===== config.mk =====
export PLATFORM = ihp-sg13g2
export DESIGN_NAME = async_req_scheduler
export DESIGN_NICKNAME = d
export VERILOG_FILES = /design/src/rtl/async_req_pkg.sv /design/src/rtl/async_req_scheduler_sync.sv /design/src/rtl/async_req_scheduler.sv
export SDC_FILE = /design/constraint.sdc
export NUM_CORES = 1
export LEC_CHECK = 0
export BUFFER_PORTS_ARGS = -buffer_cell sg13g2_buf_2
export CAP_MARGIN = 20
export CORE_MARGIN = 17
export CORE_UTILIZATION = 35
export CTS_CLUSTER_DIAMETER = 40
export DETAILED_ROUTE_END_ITERATION = 6
export GPL_TIMING_DRIVEN = 0
export HOLD_SLACK_MARGIN = 0.06
export PLACE_DENSITY_LB_ADDON = 0.2
export SLEW_MARGIN = 10
export SYNTH_ARGS = -nofsm -noshare
export SYNTH_HDL_FRONTEND = slang
export SYNTH_SLANG_ARGS = --single-unit

===== constraint.sdc =====
create_clock -name clk -period 0.9 [get_ports clk]
set_clock_uncertainty 0.1 [all_clocks]
set_input_delay 0.045 -clock clk [delete_from_list [all_inputs] [get_ports clk]]
set_output_delay 0.045 -clock clk [all_outputs]
set_load 0.05 [all_outputs]

===== src/rtl/async_req_pkg.sv =====
// Shared constants and FSM state type for the asynchronous request scheduler.
package async_req_pkg;

  // Shallowest synchronizer chain that still resolves metastability.
  localparam int MIN_STAGES = 2;
  // Largest number of request lines the scheduler supports.
  localparam int MAX_REQ    = 16;

  // Output handshake states: waiting for work, or holding an offered event.
  typedef enum logic [0:0] {
    S_IDLE  = 1'b0,
    S_OFFER = 1'b1
  } state_e;

endpackage


===== src/rtl/async_req_scheduler_sync.sv =====
// Multi-flop level synchronizer; every flop clears on reset so the output starts low.
module synchronizer #(
  parameter int STAGES = 3
) (
  input  logic clk,
  input  logic rstn,
  input  logic async_sig_i,
  output logic sync_sig_o
);

  logic [STAGES-1:0] chain_q;

  // Shift the raw level through the chain; the last flop is the usable copy.
  always_ff @(posedge clk or negedge rstn) begin
    if (!rstn) begin
      chain_q <= {STAGES{1'b0}};
    end else begin
      chain_q <= {chain_q[STAGES-2:0], async_sig_i};
    end
  end

  assign sync_sig_o = chain_q[STAGES-1];

endmodule


===== src/rtl/async_req_scheduler.sv =====
// Brings NUM_REQ asynchronous request lines into the clk domain, turns each rising
// edge into a pending flag and hands pending lines to one consumer in round-robin order.
module async_req_scheduler
  import async_req_pkg::*;
#(
  parameter  int NUM_REQ = 4,
  parameter  int STAGES  = 3,
  localparam int ID_W    = $clog2(NUM_REQ)
) (
  input  logic               clk,
  input  logic               rstn,
  input  logic [NUM_REQ-1:0] async_req_i,
  output logic               evt_valid_o,
  output logic [ID_W-1:0]    evt_id_o,
  input  logic               evt_ready_i,
  output logic [NUM_REQ-1:0] overflow_o,
  input  logic               ovf_clr_i
);

  logic [NUM_REQ-1:0] sync_s;
  logic [NUM_REQ-1:0] prev_q;
  logic [NUM_REQ-1:0] rise_s;
  logic [NUM_REQ-1:0] pending_q;
  logic [NUM_REQ-1:0] pending_d;
  logic [NUM_REQ-1:0] overflow_q;
  logic [NUM_REQ-1:0] overflow_d;
  logic [NUM_REQ-1:0] grant_s;
  logic [NUM_REQ-1:0] ovf_set_s;
  logic               accept_s;
  logic [ID_W-1:0]    pick_s;
  state_e             state_q;
  logic               evt_valid_q;
  logic [ID_W-1:0]    evt_id_q;
  logic [ID_W-1:0]    rr_ptr_q;

  // First set bit of req at or above ptr, wrapping around modulo NUM_REQ.
  function automatic logic [ID_W-1:0] rr_pick(input logic [NUM_REQ-1:0] req,
                                              input logic [ID_W-1:0]    ptr);
    logic [ID_W-1:0] sel;
    logic            found;
    int              idx;
    sel   = {ID_W{1'b0}};
    found = 1'b0;
    for (int j = 0; j < NUM_REQ; j++) begin
      idx = (int'(ptr) + j) % NUM_REQ;
      if (!found && req[idx]) begin
        sel   = ID_W'(idx);
        found = 1'b1;
      end
    end
    return sel;
  endfunction

  // Successor index with wrap at NUM_REQ (NUM_REQ need not be a power of two).
  function automatic logic [ID_W-1:0] rr_next(input logic [ID_W-1:0] id);
    if (int'(id) >= NUM_REQ - 1) begin
      return {ID_W{1'b0}};
    end else begin
      return id + ID_W'(1);
    end
  endfunction

  for (genvar gi = 0; gi < NUM_REQ; gi++) begin : g_sync
    synchronizer #(.STAGES(STAGES)) u_sync (
      .clk        (clk),
      .rstn       (rstn),
      .async_sig_i(async_req_i[gi]),
      .sync_sig_o (sync_s[gi])
    );
  end

  assign rise_s   = sync_s & ~prev_q;
  assign accept_s = (state_q == S_OFFER) & evt_ready_i;
  assign pick_s   = rr_pick(pending_q, rr_ptr_q);

  // Pending/overflow next state: a rise coinciding with acceptance re-arms the line
  // instead of counting as an overflow; an overflow set beats a same-cycle clear.
  always_comb begin
    grant_s = {NUM_REQ{1'b0}};
    if (accept_s) begin
      grant_s[evt_id_q] = 1'b1;
    end else begin
      grant_s = {NUM_REQ{1'b0}};
    end
    pending_d = rise_s | (pending_q & ~grant_s);
    ovf_set_s = rise_s & pending_q & ~grant_s;
    if (ovf_clr_i) begin
      overflow_d = ovf_set_s;
    end else begin
      overflow_d = overflow_q | ovf_set_s;
    end
  end

  // Edge history, pending flags and sticky overflow bits.
  always_ff @(posedge clk or negedge rstn) begin
    if (!rstn) begin
      prev_q     <= {NUM_REQ{1'b0}};
      pending_q  <= {NUM_REQ{1'b0}};
      overflow_q <= {NUM_REQ{1'b0}};
    end else begin
      prev_q     <= sync_s;
      pending_q  <= pending_d;
      overflow_q <= overflow_d;
    end
  end

  // Offer FSM: pick only in IDLE, hold id/valid through OFFER, advance pointer on transfer.
  always_ff @(posedge clk or negedge rstn) begin
    if (!rstn) begin
      state_q     <= S_IDLE;
      evt_valid_q <= 1'b0;
      evt_id_q    <= {ID_W{1'b0}};
      rr_ptr_q    <= {ID_W{1'b0}};
    end else begin
      case (state_q)
        S_IDLE: begin
          if (|pending_q) begin
            evt_id_q    <= pick_s;
            evt_valid_q <= 1'b1;
            state_q     <= S_OFFER;
          end
        end
        S_OFFER: begin
          if (evt_ready_i) begin
            evt_valid_q <= 1'b0;
            rr_ptr_q    <= rr_next(evt_id_q);
            state_q     <= S_IDLE;
          end
        end
        default: begin
          evt_valid_q <= 1'b0;
          state_q     <= S_IDLE;
        end
      endcase
    end
  end

  assign evt_valid_o = evt_valid_q;
  assign evt_id_o    = evt_id_q;
  assign overflow_o  = overflow_q;

endmodule

== Word-level counts from Yosys, hierarchy flattened ==
Index checks and enable logic that the tools add are counted.

* Bits in registers: 30
* Input port bits: 8
* Output and inout bits: 7

* Add/subtract/negate cells: 4
* $lt $le $gt $ge: 7
* Eq/ne operators: 2
* Muxes and demuxes: 29
* Bitwise operators: 13
* Reductions and logical operators: 14

{| class="wikitable"
|+ Operators with widths
! cell !! count
|-
| $and A4 B4 Y4 || 4
|-
| $mux W1 || 15
|-
| $lt A3 B4 Y1 const B || 3
|-
| $mux W2 || 5
|-
| $bmux W1 S2 || 4
|-
| $mux W4 || 2
|-
| $not A4 Y4 || 2
|-
| $or A4 B4 Y4 || 2
|-
| $lt A2 B3 Y1 const B || 2
|-
| $reduce_and A2 Y1 || 3
|-
| $reduce_or A2 Y1 || 3
|-
| $add A2 B1 Y2 const B || 2
|-
| $add A2 B2 Y2 const B || 2
|-
| $logic_and A1 B1 Y1 || 4
|-
| $ne A2 B2 Y1 const B || 2
|-
| $pmux W1 S2 || 2
|-
| $reduce_or A4 Y1 || 1
|-
| $and A1 B1 Y1 const A || 3
|-
| $logic_not A1 Y1 || 3
|-
| $demux W1 S2 || 1
|-
| $ge A2 B1 Y1 const B || 1
|-
| $ge A2 B2 Y1 const B || 1
|-
| $and A1 B1 Y1 || 1
|-
| $not A1 Y1 || 1
|}

== Logic depth before layout (Yosys ltp) ==
Gate-level depths: netlist (run 1).

* Word-level depth: 14
* Depth in mapped cells: 4

== Modules after synthesis ==
A second synthesis (run 1) with hierarchy kept.

* Cell total of the unflattened synthesis: 79
* Area, all modules: 1908.7 um2

{| class="wikitable"
|+ By module, submodules not included
! module !! times used !! cells an instance !! area each (um2) !! seq. area each (um2)
|-
| async_req_scheduler || 1 || 67 || 1320.8 || 881.8
|-
| synchronizer || 4 || 3 || 147.0 || 147.0
|}

== Worst setup path before layout (run 1) ==
OpenSTA, ideal clock, no wires.

* Kind: register to register
* Start point: reg evt_id_q[0] (netlist: evt_id_o[0])
* End point: reg overflow_q[1] (netlist: overflow_o[1])
* Library setup time: 0.125 ns
* Arrival time: 0.703 ns
* Path slack: -0.028 ns
* Cell stages (with the launch flop): 4
* Buffers on the path: 0
* Cell sequence: dfrbpq_1 > nand3_1 > o21ai_1 > o21ai_1

* Cells in the longest elaborated chain, start to end: 9
* Elaborated cells between the ends (all ways): 10

{| class="wikitable"
|+ Ends and longest elaborated chain
! item !! RTL line !! source
|-
| start: declaration || async_req_scheduler.sv:33 || <nowiki>logic [ID_W-1:0] evt_id_q;</nowiki>
|-
| start signal: assignment || async_req_scheduler.sv:112 || <nowiki>evt_id_q <= {ID_W{1'b0}};</nowiki>
|-
| start signal: assignment || async_req_scheduler.sv:118 || <nowiki>evt_id_q <= pick_s;</nowiki>
|-
| $lt A2 B3 Y1 (implied by the code) / $ge A2 B1 Y1 (equally long branches) || async_req_scheduler.sv:81 || <nowiki>grant_s[evt_id_q] = 1'b1;</nowiki>
|-
| $logic_and A1 B1 Y1 (implied by the code) || async_req_scheduler.sv:81 ||
|-
| $mux W1 (implied by the code) || async_req_scheduler.sv:81 ||
|-
| $demux W1 S2 (*) || async_req_scheduler.sv:81 ||
|-
| $mux W4 (*) || async_req_scheduler.sv:80 || <nowiki>if (accept_s) begin</nowiki>
|-
| $not A4 Y4 (*) || async_req_scheduler.sv:86 || <nowiki>ovf_set_s = rise_s & pending_q & ~grant_s;</nowiki>
|-
| $and A4 B4 Y4 (*) || async_req_scheduler.sv:86 ||
|-
| $or A4 B4 Y4 || async_req_scheduler.sv:90 || <nowiki>overflow_d = overflow_q | ovf_set_s;</nowiki>
|-
| $mux W4 (*) || async_req_scheduler.sv:87 || <nowiki>if (ovf_clr_i) begin</nowiki>
|-
| named net overflow_d[1] || async_req_scheduler.sv:26 || <nowiki>logic [NUM_REQ-1:0] overflow_d;</nowiki>
|-
| end signal: assignment || async_req_scheduler.sv:99 || <nowiki>overflow_q <= {NUM_REQ{1'b0}};</nowiki>
|-
| end signal: assignment || async_req_scheduler.sv:103 || <nowiki>overflow_q <= overflow_d;</nowiki>
|-
| end: declaration || async_req_scheduler.sv:25 || <nowiki>logic [NUM_REQ-1:0] overflow_q;</nowiki>
|}

The timed path passes the listed nets; every way through them passes the cells marked *.
A chain may end at the register's enable or synchronous reset.

== Final worst setup path (run 1) ==
* Start point: in evt_ready_i
* End point: reg overflow_q[3] (netlist: overflow_o[3])

* Cells in the longest elaborated chain, start to end: 6

{| class="wikitable"
|+ Ends and longest elaborated chain
! item !! RTL line !! source
|-
| start: declaration || async_req_scheduler.sv:15 || <nowiki>input logic evt_ready_i,</nowiki>
|-
| $and A1 B1 Y1 (*) || async_req_scheduler.sv:73 || <nowiki>assign accept_s = (state_q == S_OFFER) & evt_ready_i;</nowiki>
|-
| $mux W4 (*) || async_req_scheduler.sv:80 ||
|-
| $not A4 Y4 (*) || async_req_scheduler.sv:86 ||
|-
| $and A4 B4 Y4 (*) || async_req_scheduler.sv:86 ||
|-
| $or A4 B4 Y4 || async_req_scheduler.sv:90 ||
|-
| $mux W4 (*) || async_req_scheduler.sv:87 ||
|-
| named net overflow_d[3] || async_req_scheduler.sv:26 ||
|}

Marks and branches as above.

==> results.sh, run 1 <==
export IMPL_ys_warn_count=1
export IMPL_finalSetupViolCount=0
export IMPL_rows=19
export IMPL_synth_xor_area_share_pct=0.7491
export IMPL_synth_compound_area_share_pct=8.708
export IMPL_io_buffers=14
export IMPL_synthCells=81
export IMPL_cpMostUsedCell="o21ai_1"
export IMPL_slew_headroom_pct=89.83
export IMPL_via_count=709
export IMPL_avgSynthCellArea_sq_um=23.92
export IMPL_cts_sinks=30
export IMPL_tightest_slew_ns=0.2549
export IMPL_drt_wl_total_mm=2.832
export IMPL_yosys_mux_area_fraction_pct=0.9363
export IMPL_p_leak_nw=193.6
export IMPL_die_width_um=108.4
export IMPL_powerDensity_mw_per_mm2=1593
export IMPL_power_switching_w=0.0009584
export IMPL_outcome="complete, no violations"
export IMPL_cp_startpoint="evt_ready_i"
export IMPL_multi_input_area_sq_um=460.9
export IMPL_die_area_sq_mm=0.01175
export IMPL_ys_ff_latch=30
export IMPL_period_needed_ns=0.8984
export IMPL_area_growth_syn_to_layout_pct=25.09
export IMPL_drv_fanout=0
export IMPL_synth_seq_area_share_pct=75.84
export IMPL_grt_max_degree=9
export IMPL_crit_path_cell_trace="dlygate4sd3_1 > buf_2 > nand3_1 > buf_1 > o21ai_1 > o21ai_1"
export IMPL_cpPeakStageDelay_ns=0.35
export IMPL_final_cell_mix="dfrbpq_1, o21ai_1, buf_2"
export IMPL_cts_root_buf="buf_4"
export IMPL_finalInstanceArea_sq_mm=0.002424
export IMPL_drive_gt1_share_pct=24.80
export IMPL_ctsHtreeMaxLevel=3
export IMPL_n_antenna_cell=0
export IMPL_core_area_sq_mm=0.005309
export IMPL_vias_per_cell=5.672
export IMPL_drt_initial_drc_count=62
export IMPL_r2r_end="evt_id_o[0]$_DFFE_PN0P_"
export IMPL_reg2reg_slack_ns=0.01
export IMPL_critPathMaxFanout=3
export IMPL_reg2reg_from="rr_ptr_q[1]$_DFFE_PN0P_"
export IMPL_required_ns=0.89
export IMPL_num_io_pins=15
export IMPL_cp_endpoint="overflow_o[3]$_DFF_PN0_"
export IMPL_gp_congestion=0.4647
export IMPL_r2r_cells=4
export IMPL_final_common_cell="dfrbpq_1"
export IMPL_critPathLaunchType="primary input"
export IMPL_syn_cell_area_sq_mm=0.001938
export IMPL_clock_path_buffers=2
export IMPL_hold_viol_final=0
export IMPL_min_path_type="reg2reg"
export IMPL_setup_worst_path_class="in2reg"
export IMPL_ant_nets=0
export IMPL_cp_arrival_ns=0.89
export IMPL_irDropWorstVdd_v=0.005869
export IMPL_place_area_sq_mm=0.002103
export IMPL_nets=128
export IMPL_synthDistinctLibCells=15
export IMPL_period_share_pct=99.82
export IMPL_hpwlAfterDp_mm=1.945
export IMPL_grt_pass1_vias=726
export IMPL_power_frac_clock_pct=19.7
export IMPL_post_route_util_pct=45.66
export IMPL_synth_comb_area_leader="simple AND/OR/NAND/NOR gates"
export IMPL_p_seq_share_pct=61.2
export IMPL_combPwrFrac_pct=19.1
export IMPL_fmax_ghz=1.113
export IMPL_syn_nets=89
export IMPL_p_sw_share_pct=24.82
export IMPL_rsz0062_at_grt="yes"
export IMPL_grt_pass1_wl_mm=4.701
export IMPL_drt_pass1_iterations=4
export IMPL_die_h_um=108.4
export IMPL_slowest_stage="dlygate4sd3_1"
export IMPL_track_usage_pct=3.846
export IMPL_grt_overflow_total=0
export IMPL_maxCapViolCount=0
export IMPL_tap_cells=0
export IMPL_cts_buffers=9
export IMPL_clock_latency_ns=0.21
export IMPL_wl_per_cell_um=22.66
export IMPL_initial_utilization_pct=36.50
export IMPL_fill_cells=317
export IMPL_cp_end_kind="register"
export IMPL_area_sequential_sq_mm=0.001477
export IMPL_drv_slew=0
export IMPL_tritoncts="done"
export IMPL_drc=0
export IMPL_synth_simple_area_share_pct=12.92
export IMPL_p_int_w=0.002902
export IMPL_grt_antenna_before_repair=0
export IMPL_clkTransAtPathRegs_ns=0.04
[worst min path at each step]
stage / to / startpoint / slack [ns] / depth (start not counted)
6_report: g_sync[2].u_sync.chain_q[1]$_DFF_PN0_ / g_sync[2].u_sync.chain_q[0]$_DFF_PN0_ / 0.1 / 0
5_1_grt: g_sync[1].u_sync.chain_q[1]$_DFF_PN0_ / g_sync[1].u_sync.chain_q[0]$_DFF_PN0_ / 0.10 / 0
4_1_cts: g_sync[1].u_sync.chain_q[2]$_DFF_PN0_ / g_sync[1].u_sync.chain_q[1]$_DFF_PN0_ / 0.1 / 0
3_5_place_dp: g_sync[3].u_sync.chain_q[0]$_DFF_PN0_ / async_req_i[3] / 0.04 / 1
3_3_place_gp: g_sync[2].u_sync.chain_q[0]$_DFF_PN0_ / async_req_i[2] / 0.04 / 1
2_1_floorplan: g_sync[0].u_sync.chain_q[0]$_DFF_PN0_ / async_req_i[0] / -0.02 / 0
[synth_stat cells, drive strengths merged]
| master | instances | area [sq um] |
|---|---|---|
| dfrbpq | 30 | 1470 |
| o21ai | 15 | 136.1 |
| nand2b | 12 | 108.9 |
| nand2 | 9 | 68.95 |
| inv | 3 | 16.33 |
| a21oi | 2 | 18.14 |
| nor2 | 2 | 14.52 |
| or2 | 2 | 18.14 |
| a221oi | 1 | 14.52 |
| and2 | 1 | 9.072 |
| mux2 | 1 | 18.14 |
| nand3 | 1 | 9.072 |
| nor4 | 1 | 21.77 |
| xnor2 | 1 | 14.52 |
[flip-flops by register name (all words and copies together), names as in the netlist]
register / cells
evt_valid_o: 1
overflow_o: 4
prev_q: 4
rr_ptr_q: 2
evt_id_o: 2
pending_q: 4
g_sync.u_sync.chain_q: 12
state_q: 1
[power groups by stage]
stage / sequential [W] / combinational [W] / clock (W)
floorplan: 0.00249 / 0.000325 / 0
global placement: 0.00235 / 0.000672 / 0
detailed placement: 0.00236 / 0.000693 / 0
CTS: 0.00235 / 0.000715 / 0.000792
global route: 0.00239 / 0.000797 / 0.000858
finish: 0.00236 / 0.000736 / 0.000762
[logic make-up after synthesis]
group | Yosys count
AOI/OAI and AO/OA | 18
xor gates and xnor gates | 1
buffers and inverters | 3
DFF | 30
muxes | 1
and+or+nand+nor | 28
[timing repair]
item / in CTS / in global routing
hold buffers: 7 / 0
setup buffers: 0 / 2
gates cloned: 0 / 0
resized for setup: 1 / 4
endpoints found under the hold margin: 17 / 0
pin swaps: 0 / 3
setup endpoints to repair: 1 / 4
[layout make-up]
class | instances | area share, %
flip-flops and latches | 30 | 60.93
multi-input cells | 48 | 19.01
repair buffers | 28 | 12.05
clock buffers | 14 | 6.886
inverters | 3 | 0.6737
clock inverters | 2 | 0.4491
[per-stage QoR]
step	power [W]	hold WS [ns]	std cells	setup WS [ns]	TNS [ns]
global route	0.004048	0.1000	125	-0.02829	-0.03987
floorplan	0.002819	-0.02277	81	0.03875	0
detailed placement	0.003054	0.03610	100	-0.1505	-1.201
CTS	0.003855	0.09537	123	0.01818	0
finish	0.003861	0.09508	125	0.001618	0
global placement	0.003025	0.03605	95	0.04021	0
[worst max-delay path, delay by kind of cell]
family	cells	cell delay (ns)
AO/OA/AOI/OAI	2	0.21
buffers and inverters	3	0.54
AND/OR/NAND/NOR	1	0.11
[per-layer routing]
metal	global-route usage [%]	vias to the layer above	wire length, um
Metal4	0	0	19
Metal2	10.69	321	1607
Metal3	5.422	7	1204
Metal5	0	-	0
Metal1	-	381	-
Power figures use the tool's default switching activity.
==> run 2, diff against run 1 <==
CORE_MARGIN = 20   (was 17)
MAX_ROUTING_LAYER = Metal4   (was default)
==> results.sh, run 2 (synthesis results as in run 1) <==
export IMPL_powerDensity_mw_per_mm2=1579
export IMPL_final_cell_mix="dfrbpq_1, o21ai_1, buf_1, buf_2, nand2b_1"
export IMPL_outcome="complete, no violations"
export IMPL_rows=18
export IMPL_ant_nets=0
export IMPL_metal4_length_um=0
export IMPL_die_area_sq_mm=0.01309
export IMPL_drt_wl_total_mm=2.826
export IMPL_period_share_pct=94.99
export IMPL_cts_root_buf="buf_4"
export IMPL_tightest_slew_ns=0.2484
export IMPL_nets=132
export IMPL_n_antenna_cell=0
export IMPL_hpwlAfterDp_mm=1.889
export IMPL_drive_gt1_share_pct=24.03
export IMPL_grt_pass1_vias=717
export IMPL_wl_per_cell_um=21.91
export IMPL_route_metal3_wl_mm=1.164
export IMPL_drt_pass1_iterations=3
export IMPL_core_area_sq_mm=0.005030
export IMPL_die_width_um=114.4
export IMPL_via_count=694
export IMPL_clock_latency_ns=0.21
export IMPL_ctsHtreeMaxLevel=3
export IMPL_finalInstanceArea_sq_mm=0.002449
export IMPL_clock_path_buffers=2
export IMPL_fill_cells=290
export IMPL_critPathMaxFanout=5
export IMPL_irDropWorstVdd_v=0.005507
export IMPL_required_ns=0.88
export IMPL_rsz0062_at_grt="yes"
export IMPL_vias_per_cell=5.380
export IMPL_num_io_pins=15
export IMPL_min_path_type="reg2reg"
export IMPL_grt_overflow_total=0
export IMPL_area_growth_syn_to_layout_pct=26.40
export IMPL_finalSetupViolCount=0
export IMPL_critPathLaunchType="register"
export IMPL_cts_sinks=30
export IMPL_slew_headroom_pct=90.09
export IMPL_hold_viol_final=0
export IMPL_period_needed_ns=0.8550
export IMPL_post_route_util_pct=48.70
export IMPL_final_common_cell="dfrbpq_1"
export IMPL_grt_pass1_wl_mm=4.579
export IMPL_grt_max_degree=9
export IMPL_drv_fanout=0
export IMPL_largest_reg_flops=12
export IMPL_wirelength_metal2_mm=1.661
export IMPL_drc=0
export IMPL_multi_input_area_sq_um=455.4
export IMPL_maxCapViolCount=0
export IMPL_cp_arrival_ns=0.84
export IMPL_gp_congestion=0.5798
export IMPL_drv_slew=0
export IMPL_cp_end_kind="register"
export IMPL_cts_buffers=9
export IMPL_largest_register="g_sync.u_sync.chain_q"
export IMPL_initial_utilization_pct=38.53
export IMPL_die_h_um=114.4
export IMPL_clkTransAtPathRegs_ns=0.04
export IMPL_tritoncts="done"
export IMPL_tap_cells=0
export IMPL_p_leak_nw=175.8
export IMPL_drt_initial_drc_count=64
export IMPL_io_buffers=14
export IMPL_power_w=0.003868
export IMPL_area_sequential_sq_mm=0.001477
export IMPL_grt_antenna_before_repair=0
export IMPL_place_area_sq_mm=0.002103
export IMPL_setup_worst_path_class="reg2reg"
export IMPL_fmax_ghz=1.170
export IMPL_track_usage_pct=4.792
[run 2: final timing paths]
check	start	cells past startpoint	slack, ns	to
worst max-delay path	pending_q[1]$_DFF_PN0_	4	0.05	evt_id_o[1]$_DFFE_PN0P_
worst min-delay path	g_sync[2].u_sync.chain_q[1]$_DFF_PN0_	0	0.09	g_sync[2].u_sync.chain_q[2]$_DFF_PN0_
worst max register to register	pending_q[1]$_DFF_PN0_	4	0.05	evt_id_o[1]$_DFFE_PN0P_
worst min register to register	g_sync[2].u_sync.chain_q[1]$_DFF_PN0_	0	0.09	g_sync[2].u_sync.chain_q[2]$_DFF_PN0_
max in group asynchronous	rstn	4	0.18	overflow_o[0]$_DFF_PN0_
min in group asynchronous	rstn	3	0.14	prev_q[3]$_DFF_PN0_
[run 2: what timing repair did]
item / CTS / global route
hold endpoints to repair: 17 / 0
setup endpoints to repair: 1 / 5
hold buffers: 7 / 0
setup buffers: 0 / 6
gates cloned: 0 / 0
pin swaps: 0 / 3
resized for setup: 1 / 3
[run 2: critical path: stages, from the launching register on]
cell      delay (ns)
dfrbpq_1        0.22
nor4_2          0.19
or2_1           0.12
nand2_1         0.05
o21ai_1         0.04
[run 2: layer usage]
metal	vias up	share of wire (%)	track usage [%]
Metal5	-	0	-
Metal4	0	0	0
Metal2	304	59	9.040
Metal1	390	-	-
Metal3	0	41	5.204
[run 2: final cells by class]
cell class                 count  area share [%]
inverter                       3          0.6667
multi-input combinational     48           18.59
clock inverter                 2          0.4444
timing repair buffer          32           13.19
sequential                    30           60.30
clock buffer                  14           6.815
[run 2: per-stage QoR]
step           setup TNS (ns)  hold WS, ns  cells  setup WS [ns]
2_1_floorplan               0     -0.02277     81        0.03875
3_3_place_gp                0      0.03634     95        0.05791
3_5_place_dp           -1.013      0.03657    100        -0.1270
4_1_cts                     0      0.09393    123        0.02146
5_1_grt              -0.02940      0.09819    129       -0.01347
6_report                    0      0.09219    129        0.04505
[run 2: power by group]
group          total, W  switching [W]  internal, W
Clock          0.000753       0.000319     0.000434
Sequential      0.00235       0.000183      0.00217
Combinational  0.000766       0.000444     0.000322
==> run 3, diff against run 2 <==
CTS_BUF_LIST = sg13g2_buf_8   (was default)
MAX_ROUTING_LAYER = default   (was Metal4)
==> results.sh, run 3 (synthesis results as in run 1) <==
export IMPL_largest_register="g_sync.u_sync.chain_q"
export IMPL_power_w=0.004269
export IMPL_cpPeakStageDelay_ns=0.21
export IMPL_fmax_ghz=1.176
export IMPL_r2r_end="evt_id_o[1]$_DFFE_PN0P_"
export IMPL_slowest_stage="dfrbpq_1"
export IMPL_rsz0062_at_grt="yes"
export IMPL_critPathLaunchType="register"
export IMPL_wl_per_cell_um=22.29
export IMPL_cts_buffers=9
export IMPL_hold_viol_final=0
export IMPL_num_io_pins=15
export IMPL_cts_sinks=30
export IMPL_hold_path_endpoint="rr_ptr_q[0]$_DFFE_PN0P_"
export IMPL_final_cell_mix="dfrbpq_1, buf_2, o21ai_1"
export IMPL_outcome="complete, no violations"
export IMPL_grt_pass1_vias=699
export IMPL_grt_overflow_total=0
export IMPL_initial_utilization_pct=38.53
export IMPL_io_buffers=14
export IMPL_track_usage_pct=3.450
export IMPL_period_share_pct=94.50
export IMPL_via_count=689
export IMPL_p_leak_nw=175.4
export IMPL_use_metal3_pct=5.090
export IMPL_reg2reg_slack_ns=0.05
export IMPL_holdCritStartpoint="evt_ready_i"
export IMPL_cts_root_buf="buf_8"
export IMPL_layout_cells_non_filler=128
export IMPL_dp_cells=100
export IMPL_drv_fanout=0
export IMPL_ctsHtreeMaxLevel=3
export IMPL_nets=131
export IMPL_grt_util_metal2_pct=9.227
export IMPL_die_width_um=114.4
export IMPL_grt_max_degree=9
export IMPL_crit_path_cell_trace="nor4_2 > or2_1 > nand2_1 > o21ai_1"
export IMPL_n_antenna_cell=0
export IMPL_clock_path_buffers=2
export IMPL_reg2reg_from="pending_q[1]$_DFF_PN0_"
export IMPL_slew_headroom_pct=90.16
export IMPL_tightest_slew_ns=0.2466
export IMPL_finalSetupViolCount=0
export IMPL_grt_pass1_wl_mm=4.593
export IMPL_largest_reg_flops=12
export IMPL_drive_gt1_share_pct=25.78
export IMPL_min_path_type="in2reg"
export IMPL_busiest_layer="Metal2"
export IMPL_area_growth_syn_to_layout_pct=29.49
export IMPL_cp_startpoint="pending_q[1]$_DFF_PN0_"
export IMPL_required_ns=0.83
export IMPL_critPathMaxFanout=5
export IMPL_irDropWorstVdd_v=0.007358
export IMPL_grt_antenna_before_repair=0
export IMPL_rows=18
export IMPL_final_common_cell="dfrbpq_1"
export IMPL_drt_wl_total_mm=2.853
export IMPL_tap_cells=0
export IMPL_gp_congestion=0.4727
export IMPL_holdWs_ns=0.06464
export IMPL_drt_pass1_iterations=3
export IMPL_grtUsagemetal4_pct=0
export IMPL_die_h_um=114.4
export IMPL_maxCapViolCount=0
export IMPL_r2r_cells=4
export IMPL_drt_initial_drc_count=37
export IMPL_ant_nets=0
export IMPL_drv_slew=0
export IMPL_cp_arrival_ns=0.78
export IMPL_powerDensity_mw_per_mm2=1701
export IMPL_hpwlAfterDp_mm=1.889
export IMPL_drc=0
export IMPL_die_area_sq_mm=0.01309
export IMPL_clock_latency_ns=0.16
export IMPL_tritoncts="done"
export IMPL_hold_path_depth=4
export IMPL_vias_per_cell=5.383
export IMPL_core_area_sq_mm=0.005030
export IMPL_period_needed_ns=0.8505
export IMPL_fin_setup_tns_ns=0
export IMPL_cp_end_kind="register"
export IMPL_clkTransAtPathRegs_ns=0.03
export IMPL_setup_worst_path_class="reg2reg"
export IMPL_post_route_util_pct=49.89
run 3: changes by cell type in the layout (fill, tap and decap cells not counted):
cell / previous run / this run
buf_1: 15 / 9
inv_1: 5 / 10
dfrbpq_2: 4 / 5
dfrbpq_1: 26 / 25
buf_8: 0 / 9
dlygate4sd3_1: 7 / 6
buf_4: 9 / 0
buf_2: 15 / 16
run 3: report_power, final:
part           switching, W  total [W]  internal (W)
sequential         0.000182    0.00236       0.00217
clock              0.000391    0.00115      0.000755
combinational      0.000446   0.000766      0.000320
run 3: layer usage:
metal   vias up  routed length [um]
Metal5        -                   0
Metal3        4                1159
Metal4        0                   7
Metal2      303                1687
Metal1      382                   -
run 3: worst max-delay path, delay by kind of cell, from the launching register on:
family | cells | cell delay, ns
simple gates | 3 | 0.37
compound gates | 1 | 0.04
flops | 1 | 0.21
run 3: timing repair:
item / in CTS / in global routing
setup buffers: 1 / 5
gates resized for setup: 0 / 6
pin swaps: 0 / 4
hold buffers: 5 / 1
setup endpoints to repair: 1 / 14
hold endpoints to repair: 11 / 1
run 3: metrics by stage:
step	setup WS, ns	cell area, sq um
3_5_place_dp	-0.1270	2103
2_1_floorplan	0.03875	1940
4_1_cts	0.007266	2442
6_report	0.04947	2509
5_1_grt	-0.008611	2509
3_3_place_gp	0.05791	2067
run 3: area by class of cell:
cell class	instances	area, sq um
clock inverters	7	38.10
clock buffers	9	212.3
flip-flops and latches	30	1479
repair buffers	31	308.4
fillers	283	2520
multi-input cells	48	455.4
inverters	3	16.33
run 3: worst max-delay path by stage:
stage,to,slack [ns]
6_report,evt_id_o[1]$_DFFE_PN0P_,0.05
2_1_floorplan,overflow_o[2]$_DFF_PN0_,0.04
4_1_cts,evt_id_o[0]$_DFFE_PN0P_,0.007
5_1_grt,evt_id_o[0]$_DFFE_PN0P_,-0.009
3_3_place_gp,evt_id_o[0]$_DFFE_PN0P_,0.06
3_5_place_dp,g_sync[0].u_sync.chain_q[1]$_DFF_PN0_,-0.13
